$ cat src/rtl/phasegen.sv
// KAPPA3 phase generator: one-hot IF/DE/EX/WB sequencing with run/stop/step control and PC breakpoint.
// Commands take effect the cycle after they are sampled; WB is held while the memory access is not ready.
module phasegen (
    input  logic        clock,
    input  logic        reset,
    input  logic        run,
    input  logic        stop,
    input  logic        step_phase,
    input  logic        step_inst,
    input  logic        bp_en,
    input  logic [31:0] bp_addr,
    input  logic [31:0] pc,
    input  logic        mem_req,
    input  logic        mem_ready,
    output logic [3:0]  cstate,
    output logic        running,
    output logic        bp_hit,
    output logic [31:0] inst_count
);

    typedef enum logic [1:0] {
        M_STOP   = 2'd0,
        M_RUN    = 2'd1,
        M_SPHASE = 2'd2,
        M_SINST  = 2'd3
    } mode_e;

    localparam logic [3:0] PH_IF = 4'b0001;
    localparam logic [3:0] PH_WB = 4'b1000;

    mode_e       mode_q, mode_d;
    logic [3:0]  nphase_q, nphase_d;
    logic        skip_bp_q, skip_bp_d;
    logic        bp_hit_q, bp_hit_d;
    logic        stop_pend_q, stop_pend_d;
    logic [31:0] inst_count_q, inst_count_d;

    logic active;
    logic bp_trip;
    logic wb_wait;
    logic advance;
    logic wb_done;
    logic stop_req;
    logic leave;

    always_comb begin
        active   = (mode_q != M_STOP);
        // Single-phase stepping deliberately ignores the breakpoint.
        bp_trip  = active && (mode_q != M_SPHASE) && (nphase_q == PH_IF) &&
                   bp_en && (pc == bp_addr) && !skip_bp_q;
        wb_wait  = (nphase_q == PH_WB) && mem_req && !mem_ready;
        advance  = active && !bp_trip && !wb_wait;
        wb_done  = advance && (nphase_q == PH_WB);
        stop_req = stop_pend_q || stop;
        leave    = ((mode_q == M_SPHASE) && advance) ||
                   (wb_done && ((mode_q == M_SINST) || stop_req));

        mode_d       = mode_q;
        nphase_d     = nphase_q;
        skip_bp_d    = skip_bp_q;
        bp_hit_d     = bp_hit_q;
        stop_pend_d  = stop_pend_q;
        inst_count_d = inst_count_q;

        if (!active) begin
            if (step_inst || step_phase || run) begin
                skip_bp_d = 1'b1;
                bp_hit_d  = 1'b0;
                if (step_inst)       mode_d = M_SINST;
                else if (step_phase) mode_d = M_SPHASE;
                else                 mode_d = M_RUN;
            end
        end else if (bp_trip) begin
            mode_d      = M_STOP;
            bp_hit_d    = 1'b1;
            stop_pend_d = 1'b0;
        end else begin
            stop_pend_d = stop_req;
            if (nphase_q == PH_IF) skip_bp_d = 1'b0;
            if (advance)           nphase_d = {nphase_q[2:0], nphase_q[3]};
            if (wb_done)           inst_count_d = inst_count_q + 32'd1;
            if (leave) begin
                mode_d      = M_STOP;
                stop_pend_d = 1'b0;
            end
        end

        cstate     = (active && !bp_trip) ? nphase_q : 4'b0000;
        running    = active;
        bp_hit     = bp_hit_q;
        inst_count = inst_count_q;
    end

    always_ff @(posedge clock or negedge reset) begin
        if (!reset) begin
            mode_q       <= M_STOP;
            nphase_q     <= PH_IF;
            skip_bp_q    <= 1'b0;
            bp_hit_q     <= 1'b0;
            stop_pend_q  <= 1'b0;
            inst_count_q <= 32'd0;
        end else begin
            mode_q       <= mode_d;
            nphase_q     <= nphase_d;
            skip_bp_q    <= skip_bp_d;
            bp_hit_q     <= bp_hit_d;
            stop_pend_q  <= stop_pend_d;
            inst_count_q <= inst_count_d;
        end
    end

endmodule

$ cat config.mk
export PLATFORM = asap7
export DESIGN_NAME = phasegen
export DESIGN_NICKNAME = d
export VERILOG_FILES = /design/src/rtl/phasegen.sv
export SDC_FILE = /design/constraint.sdc
export NUM_CORES = 1
export LEC_CHECK = 0
export BUFFER_PORTS_ARGS = -buffer_cell BUFx2_ASAP7_75t_R
export CORE_ASPECT_RATIO = 0.7
export CORE_MARGIN = 1
export CORE_UTILIZATION = 46
export CORNER = TC
export DETAILED_ROUTE_END_ITERATION = 10
export HOLD_SLACK_MARGIN = 15.0
export PLACE_DENSITY = 0.79
export SETUP_SLACK_MARGIN = 15.0
export SYNTH_ARGS = -nofsm -noshare
export SYNTH_HDL_FRONTEND = slang
export SYNTH_SLANG_ARGS = --single-unit
export TNS_END_PERCENT = 10
$ cat constraint.sdc
# times in ps, capacitances in fF
create_clock -name clock -period 422 [get_ports clock]
set_input_delay 63.3 -clock clock [delete_from_list [all_inputs] [get_ports clock]]
set_output_delay 63.3 -clock clock [all_outputs]
set_load 1 [all_outputs]
==> results of run 1 <==
## cell type report
type / instances / area (µm²)
Clock buffer: 6 / 0.7144
Sequential cell: 41 / 15.54
Tap cell: 54 / 1.575
Tie cell: 41 / 1.793
Multi-Input combinational cell: 152 / 18.59
Timing Repair Buffer: 126 / 9.419
Inverter: 52 / 2.274
Clock inverter: 2 / 0.1458
Fill cell: 389 / 27.50
## power by group
part | switching (µW) | internal [µW] | total (µW) | leakage (µW)
registers | 18.6 | 127 | 146 | 0.00748
clock network | 37.0 | 33.3 | 70.3 | 0.00106
logic | 80.1 | 94.5 | 175 | 0.0270
total | 136 | 255 | 391 | 0.0355
## sequential cells by signal, summed over array words and instances, names as in the netlist
signal,flops
skip_bp_q,1
bp_hit,1
inst_count,32
nphase_q,4
stop_pend_q,1
mode_q,2
## metrics by stage
step,setup WS [ps],hold slack [ps],setup TNS [ps],util [%],power (µW)
3_5_place_dp,16.62,61.78,0,63.19,321.9
4_1_cts,15.68,38.36,0,64.43,392.9
5_1_grt,8.278,37.07,0,64.54,406.4
2_1_floorplan,-24.49,36.63,-90.02,-,263.6
6_report,16.73,29.03,0,64.54,390.9
3_3_place_gp,17.86,59.56,0,63.19,319.0
## worst reg2reg max path: stages, from the launching register on
cell         delay (ps)
DFFASRHQNx1          63
OR5x1                57
OR4x1                42
OR3x1                33
OR5x1                50
OR5x1                69
OR4x1                45
XNOR2x2              30
## synthesized netlist by cell type (all sizes together) (5+ instances only)
master     number  area [µm²]
AND5            5      0.5832
OR3            16       1.400
OR4            11       1.123
OA21            6      0.6124
NOR2           11      0.9623
AND2            6      0.5249
INV            52       2.274
AO21            8      0.6998
OR5             6      0.6998
DFFASRHQN      41       15.54
AND4            5      0.5103
XNOR2          54       8.675
## cell usage in the layout (no fill, tap or decap), types with 8 or more instances in the layout
cell type / Yosys / routed
AO21x1: 8 / 8
BUFx2: 2 / 110
BUFx3: 2 / 16
DFFASRHQNx1: 41 / 41
INVx1: 52 / 52
NOR2x1: 11 / 11
OR3x1: 16 / 16
OR4x1: 11 / 11
TIEHIx1: 1 / 41
XNOR2x2: 53 / 53
## cells by family (layout without fill, tap and decap cells)
| family | Yosys count | count (layout) | synth area share (%) |
|---|---|---|---|
| simple gates | 70 | 70 | 18.37 |
| buf+inv | 56 | 186 | 7.061 |
| xor+xnor | 54 | 54 | 23.60 |
| flops | 41 | 41 | 42.28 |
| compound gates | 28 | 28 | 8.568 |
| other cells | 1 | 41 | 0.1190 |
## path summary, 6_finish.rpt
kind	depth (start not counted)	end	startpoint	slack [ps]
worst max-delay path	7	inst_count[31]$_DFFE_PN0P_	inst_count[3]$_DFFE_PN0P_	17
worst min-delay path	1	inst_count[27]$_DFFE_PN0P_	reset	29
worst max register to register	7	inst_count[31]$_DFFE_PN0P_	inst_count[3]$_DFFE_PN0P_	17
worst min register to register	1	stop_pend_q$_DFFE_PN0P_	stop_pend_q$_DFFE_PN0P_	61
max in group asynchronous	1	nphase_q[0]$_DFFE_PN1P_	reset	297
min in group clock	3	mode_q[1]$_DFFE_PN0P_	step_phase	47
## per-layer routing
metal | vias to the layer above | GRT usage, %
M1 | 1113 | -
M2 | 1422 | 15.62
M3 | 213 | 14.44
M4 | 64 | 4.829
M5 | 0 | 3.405
M6 | 0 | 0
M7 | - | 0
## timing repair
action	CTS	global route
resized for setup	1	0
pin swaps	0	1
setup buffers	1	1
endpoints found under the setup margin	4	6
==> metrics, run 1 <==
status=finished, final reports clean; CP most frequent cell=OR5x1; cts hold-fix bufs=0; normalized max-slew margin=40.15%; Final Cell Area=about 50 µm²; CP Capture Type=register; asr flop ratio synth=100.0%; Root Buffer Master=BUFx4; Mapped Area=36.76 µm²; routed wl M4=113 µm; synthesis-to-finish area growth=36.18%; CP Launch Type=register; largest net degree at the start of global routing=42; Unique masters post-synth=25; Max IR drop VDD=2.942 mV; syn avg cell area=0.1470 µm²; DR top layer=M5; CTS H-Tree Depth=2; unrepaired setup endpoints after global routing=yes; number of global-route vias before repair=2,870; Core Rows=27; average via count per standard cell=5.932; sequence of cells on the critical path=OR5x1 > OR4x1 > OR3x1 > OR5x1 > OR5x1 > OR4x1 > XNOR2x2; Final min period=around 400 ps; Vias=2,812; Ys Warns=1; critical path fanouts, max=7; M2 WL=235 µm; Peak Freq=2.467 GHz; detailed-route wire length=around 740 µm; Setup CP Type=register to register; Placed Area=49.00 µm²; CP arrival=445 ps; HPWL Detailed=649.2 µm; Tcrit/Tclk final=96.04%; worst path bufs/invs=0; Die Area=120.2 µm²; worst-skew pair later-pin latency=~56 ps; Clock Skew=between 3 and 4 ps; max-cap violation count=0; final setup fails=0; overall routing resource usage=around 7.8%; CP max stage cell=OR5x1; global-route wire length before repair=~1200 µm; Num CTS Buffers=5; Post-Layout Cell Count=474; Max stage delay on crit path=69 ps; Routed Antenna Nets=0; # IOs=~110; Syn Inst Count=250; Routed wire per std cell=1.570 µm; DR iter-0 viols=62; Core ar.=a little under 80 µm²; total power divided by cell area=approximately 8000 mW/mm²; GRT overflow=0; CP required=~460 ps; clock-pin slew on the worst setup and hold paths=between 20 and 25 ps; Final Hold Vio Count=0; DR DRC count=0; Top Family by Delay on Critical Path=simple AND/OR/NAND/NOR gates; register area share after synthesis=42.28%; initial core utilization=47.40%; M3 WL=~340 µm; Antenna Cells=0; fraction of layout cells with a size suffix above 1=between 40% and 50%; Die Width=about 13 µm; Top FF cell, synth=DFFASRHQNx1; I/O Buffers=110; CTS tree=done; Tightest Pin Transition=~190 ps; routability-driven placement congestion ratio=0.5619; Longest Clk Path Bufs=2; LEAKAGE=0.03554 µW; Synth Register Bits=41; min-delay worst type=input port to async pin; Pins Over Slew Limit=0; clock sinks=41; Nets=about 490; Inst Count DP=between 400 and 500; Die Ht=between 9 and 10 µm; TritonRoute pass-1 iters=4
Power figures use the tool's default switching activity.
==> run 2: changes to the inputs <==
Settings changed: CELL_PAD_IN_SITES_DETAIL_PLACEMENT set to 1, CELL_PAD_IN_SITES_GLOBAL_PLACEMENT set to 2, CORE_UTILIZATION 46 to 29, PLACE_DENSITY 0.79 to unset, PLACE_DENSITY_LB_ADDON set to 0.1.
==> metrics, run 2 (same netlist as run 1, synthesis figures left out) <==
status=finished, final reports clean; Core Rows=34 (+26%); Worst Setup SP=inst_count[4]$_DFFE_PN0P_; Pins Over Slew Limit=0 (unchanged); Setup CP Type=register to register; fraction of layout cells with a size suffix above 1=49.53% (+0.72 points); number of global-route vias before repair=3,031 (+5.6%); DR DRC count=0 (unchanged); max-cap violation count=0 (unchanged); routability-driven placement congestion ratio=0.5173 (-7.9%); critical path fanouts, max=7 (unchanged); most common cell after layout, fill and taps aside=BUFx2; GRT overflow=0 (unchanged); HPWL Detailed=715.5 µm (+10%); Final Cell Area=50.80 µm² (+1.5%); cell-internal power=258.3 µW (+1.2%); Die Width=15.46 µm (+22%); worst-skew pair later-pin latency=56 ps (about the same); total power divided by cell area=7808 mW/mm² (about the same); r2r setup slk=14 ps (-3 ps); final setup fails=0 (unchanged); sw frac=34.87% (+0.15 points); max reg flops=32 (unchanged); most frequent cells in the layout=BUFx2, XNOR2x2, INVx1; Core ar.=122.9 µm² (+59%); CP Capture Type=register; Die Ht=11.42 µm (+20%); Vias=2,916 (+3.7%); clock-pin slew on the worst setup and hold paths=24 ps (about the same); worst hold slack=34.75 ps (+5.725 ps); Post-Layout Cell Count=492 (+3.8%); CP Launch Type=register; Peak Freq=2.451 GHz (-0.67%); Routed wire per std cell=1.734 µm (+10%); Psw=138.3 µW (+1.9%); largest net degree at the start of global routing=42 (unchanged); global-route wire length before repair=1381 µm (+13%); CTS tree=done; Tightest Pin Transition=192.7 ps (+1.175 ps); overall routing resource usage=6.013% (-1.7 points); CP required=462 ps (about the same); average via count per standard cell=5.927 (about the same); Final min period=408.0 ps (+2.741 ps); Placed Area=49.76 µm² (+1.5%); CP arrival=448 ps (+3 ps); Antenna Cells=0 (unchanged); TritonRoute pass-1 iters=3 (-1); # IOs=111 (unchanged); RR Endpoint=inst_count[27]$_DFFE_PN0P_; Nets=496 (+0.81%); Inst Count DP=482 (+3.9%); # fillers=812 (+110%); CTS H-Tree Depth=2 (unchanged); RR Startpoint=inst_count[4]$_DFFE_PN0P_; Reg power frac=36.1% (-1.2 points); synthesis-to-finish area growth=38.20%; Longest Clk Path Bufs=2 (unchanged); Final Hold Vio Count=0 (unchanged); R2R cell count=7 (unchanged); clock share of power=17.7% (-0.3 points); Root Buffer Master=BUFx4; Num CTS Buffers=5 (unchanged); Routed Antenna Nets=0 (unchanged); Die Area=176.5 µm² (+47%); Layout Utilization=41.32% (-23 points); initial core utilization=29.90% (-17 points); I/O Buffers=110 (unchanged); Logic pwr share=46.3% (+1.6 points); LEAKAGE=0.03590 µW (+1.0%); total power=396.6 µW (+1.5%); normalized max-slew margin=39.78% (-0.37 points); Clock Skew=3.435 ps (-0.1326 ps); DR iter-0 viols=69 (+11%); unrepaired setup endpoints after global routing=yes; Tcrit/Tclk final=96.69% (+0.65 points); detailed-route wire length=853 µm (+15%); min-delay worst type=input port to async pin; clock sinks=41 (unchanged); Max IR drop VDD=1.924 mV (-35%)
==> run 2: worst max-delay path by stage <==
stage / end / slack [ps] / cells past startpoint
floorplan: inst_count[28]$_DFFE_PN0P_ / -24 / 9
global placement: inst_count[28]$_DFFE_PN0P_ / 14 / 7
detailed placement: inst_count[28]$_DFFE_PN0P_ / 7 / 7
CTS: inst_count[27]$_DFFE_PN0P_ / 8 / 7
global route: inst_count[28]$_DFFE_PN0P_ / 1 / 7
finish: inst_count[27]$_DFFE_PN0P_ / 14 / 7
==> run 2: layer usage <==
layer | track usage (%) | routed length [µm]
M2 | 12.96 | 343
M6 | 0 | 0
M7 | 0 | 0
M3 | 10.35 | 349
M4 | 2.702 | 64
M5 | 3.951 | 95
==> run 2: layout make-up <==
class | instances | area [µm²] | share of cell area, %
Multi-Input combinational cell | 152 | 18.60 | 36.62
Sequential cell | 41 | 15.54 | 30.60
Timing Repair Buffer | 130 | 9.769 | 19.23
Inverter | 52 | 2.274 | 4.478
Tap cell | 68 | 1.983 | 3.904
Tie cell | 41 | 1.793 | 3.530
Clock buffer | 7 | 0.7582 | 1.493
Clock inverter | 1 | 0.07290 | 0.1435
==> run 2: what timing repair did <==
| item | in CTS | in global routing |
|---|---|---|
| gates resized for setup | 1 | 1 |
| endpoints found under the setup margin | 7 | 11 |
| hold buffers | 0 | 0 |
| endpoints found under the hold margin | 0 | 0 |
| pin swaps | 0 | 1 |
| setup buffers | 1 | 1 |
==> run 2: critical path, stage by stage (launching register included) <==
cell	delay (ps)
DFFASRHQNx1	64
OR5x1	54
OR4x1	45
OR3x1	36
OR5x1	50
OR5x2	69
OR4x1	43
XNOR2x2	30
==> run 2: stage by stage <==
stage / setup slack, ps / setup TNS [ps]
floorplan: -24.49 / -90.02
global route: 1.137 / 0
CTS: 7.558 / 0
global placement: 13.92 / 0
finish: 13.98 / 0
detailed placement: 6.553 / 0
==> run 2: power by group through the flow <==
stage,Combinational [µW],Sequential [µW],Clock [µW]
2_1_floorplan,112,151,0
4_1_cts,186,143,72.9
6_report,184,143,70.0
3_5_place_dp,182,147,0
3_3_place_gp,182,147,0
5_1_grt,195,145,76.3
==> run 3: changes to the inputs <==
Settings changed: ABC_AREA set to 1, CORE_UTILIZATION 29 to 31.
==> metrics, run 3 <==
Ys Warns=1 (unchanged); HPWL Detailed=901.5 µm (+26%); global-route wire length before repair=1703 µm (+23%); unrepaired setup endpoints after global routing=yes; DR iter-0 viols=50 (-28%); total power divided by cell area=6026 mW/mm² (-23%); worst hold slack=36.70 ps (+1.954 ps); fraction of layout cells with a size suffix above 1=39.29% (-10 points); most common cell after layout, fill and taps aside=BUFx2; Die Ht=12.77 µm (+12%); Final Hold Vio Count=0 (unchanged); max-cap violation count=0 (unchanged); register area share after synthesis=30.26% (-12 points); Die Width=17.39 µm (+12%); CP Capture Type=output pin; CTS H-Tree Depth=2 (unchanged); Final min period=387.5 ps (-20.49 ps); Setup CP Type=register to output pin; critical path fanouts, max=6 (-1); most common cell in the netlist=NAND2x1; average via count per standard cell=5.728 (-3.4%); most frequent cells in the layout=BUFx2, NAND2x1, INVx1; largest net degree at the start of global routing=42 (unchanged); TritonRoute pass-1 iters=3 (unchanged); synthesis-to-finish area growth=24.44%; Compound-Gate Fraction of Synth Area=10.28% (+1.7 points); initial core utilization=31.81% (+1.9 points); xor/xnor share of the synthesized area=24.30% (+0.70 points); # IOs=111 (unchanged); worst-skew pair later-pin latency=58 ps (+2 ps); total power=385.2 µW (-2.9%); post-synthesis adder-cell area fraction=0% (unchanged); Synth area leader=DFFASRHQNx1; number of global-route vias before repair=3,593 (+19%); LEAKAGE=0.05031 µW (+40%); Vias=3,494 (+20%); clock sinks=41 (unchanged); Core ar.=161.5 µm² (+31%); Final Cell Area=63.92 µm² (+26%); Antenna Cells=0 (unchanged); final setup fails=0 (unchanged); Synth top area share=30.26% (-12 points); Placed Area=62.72 µm² (+26%); Num CTS Buffers=5 (unchanged); Syn Inst Count=374 (+50%); post-synthesis simple-gate area fraction=28.53% (+10 points); Tightest Pin Transition=198.9 ps (+6.248 ps); Setup TNS Final=0 ps (unchanged); routability-driven placement congestion ratio=0.5136 (-0.72%); cts hold-fix bufs=0 (unchanged); status=finished, final reports clean; Synth top cells by count=NAND2x1, INVx1, DFFASRHQNx1; CP required=359 ps (-104 ps); GRT overflow=0 (unchanged); Clock Skew=4.551 ps (+1.116 ps); CTS tree=done; Routed wire per std cell=1.730 µm (-0.24%); Unique masters post-synth=28 (+12%); Longest Clk Path Bufs=2 (unchanged); normalized max-slew margin=37.83% (-2.0 points); clock-pin slew on the worst setup and hold paths=25 ps (about the same); Die Area=222.0 µm² (+26%); detailed-route wire length=1055 µm (+24%); asr flop ratio synth=100.0% (unchanged); Peak Freq=2.580 GHz (+5.3%); syn avg cell area=0.1373 µm² (-6.6%); Top FF cell, synth=DFFASRHQNx1; Mapped Area=51.37 µm² (+40%); Root Buffer Master=BUFx4; min-delay worst type=input port to async pin; I/O Buffers=110 (unchanged); Synth Register Bits=41 (unchanged); CP Launch Type=register; Tcrit/Tclk final=91.83% (-4.9 points); Routed Antenna Nets=0 (unchanged); main combinational cell family by area after synthesis=simple AND/OR/NAND/NOR gates; Nets=604 (+22%); max reg flops=32 (unchanged); Core Rows=39 (+15%); overall routing resource usage=5.930% (-0.083 points); Pins Over Slew Limit=0 (unchanged); synth top area cells=DFFASRHQNx1, NAND2x1, XOR2x2, OAI21x1, XNOR2x2; Max IR drop VDD=2.335 mV (+21%); DR DRC count=0 (unchanged); CP arrival=324 ps (-124 ps)
[run 3: cell count changes after synthesis, moves of 10 or more]
cell	previous run	this run
OR3x1	16	2
AND3x1	4	21
XOR2x2	0	31
INVx1	52	42
XOR2x1	0	12
NOR2x1	11	36
NAND2x1	3	60
OAI21x1	4	35
XNOR2x2	53	25
NAND2x2	0	10
[run 3: layer usage]
metal	part of all wire (%)	wire length, µm	up-vias	GRT usage, %
M3	39	414	162	9.766
M7	0	0	-	0
M1	-	-	1404	-
M5	5.3	56	0	1.925
M2	46	483	1860	14.51
M4	9.6	101	68	3.289
M6	0	0	0	0
[run 3: final cells by class]
class / instances / area [µm²]
Fill cell: 1029 / 97.57
Multi-Input combinational cell: 274 / 32.41
Sequential cell: 41 / 15.54
Timing Repair Buffer: 117 / 8.704
Inverter: 51 / 2.362
Tap cell: 78 / 2.274
Tie cell: 41 / 1.793
Clock buffer: 7 / 0.7582
Clock inverter: 1 / 0.07290
[run 3: worst max-delay path, stage by stage, from the launching register on]
cell	delay [ps]
DFFASRHQNx1	70
INVx2	19
NOR2x1	17
NAND3x1	25
INVx1	13
NAND2x1	15
NOR2x1	16
NAND2x1	18
OAI21x1	28
NOR2x1	22
BUFx2	22
[run 3: kinds of logic (layout without fill, tap and decap cells)]
| logic type | Yosys count | count (layout) |
|---|---|---|
| simple gates | 151 | 151 |
| xor+xnor | 76 | 76 |
| buf+inv | 58 | 176 |
| compound gates | 47 | 47 |
| flops | 41 | 41 |
| other cells | 1 | 41 |
[run 3: per-stage QoR]
step | utilization [%] | cells | setup WS (ps)
2_1_floorplan | - | 414 | 107.4
3_5_place_dp | 38.84 | 598 | 65.22
4_1_cts | 39.36 | 606 | 18.31
6_report | 39.58 | 610 | 34.47
5_1_grt | 39.58 | 610 | 12.91
3_3_place_gp | 38.84 | 598 | 66.95
[run 3: power breakdown]
| part | switching, µW | internal (µW) |
|---|---|---|
| registers | 17.2 | 98.1 |
| logic | 110 | 87.7 |
| clock network | 39.3 | 32.7 |
| total | 167 | 218 |
[run 3: what timing repair did]
item	4_1_cts	5_1_grt
setup buffers	0	4
gates resized for setup	0	1
endpoints found under the setup margin	0	4
[run 3: worst paths after layout]
kind                                          from                    endpoint  slack (ps)  cells after the start
setup / recovery           nphase_q[3]$_DFFE_PN0P_                   cstate[2]          34                     10
hold / removal                               reset  inst_count[21]$_DFFE_PN0P_          37                      1
setup reg to reg           nphase_q[3]$_DFFE_PN0P_  inst_count[19]$_DFFE_PN0P_          56                     11
hold reg to reg              mode_q[1]$_DFFE_PN0P_       mode_q[1]$_DFFE_PN0P_          59                      1
max in group asynchronous                    reset     nphase_q[0]$_DFFE_PN1P_         296                      1
min in group clock                       step_inst       mode_q[0]$_DFFE_PN0P_          43                      4
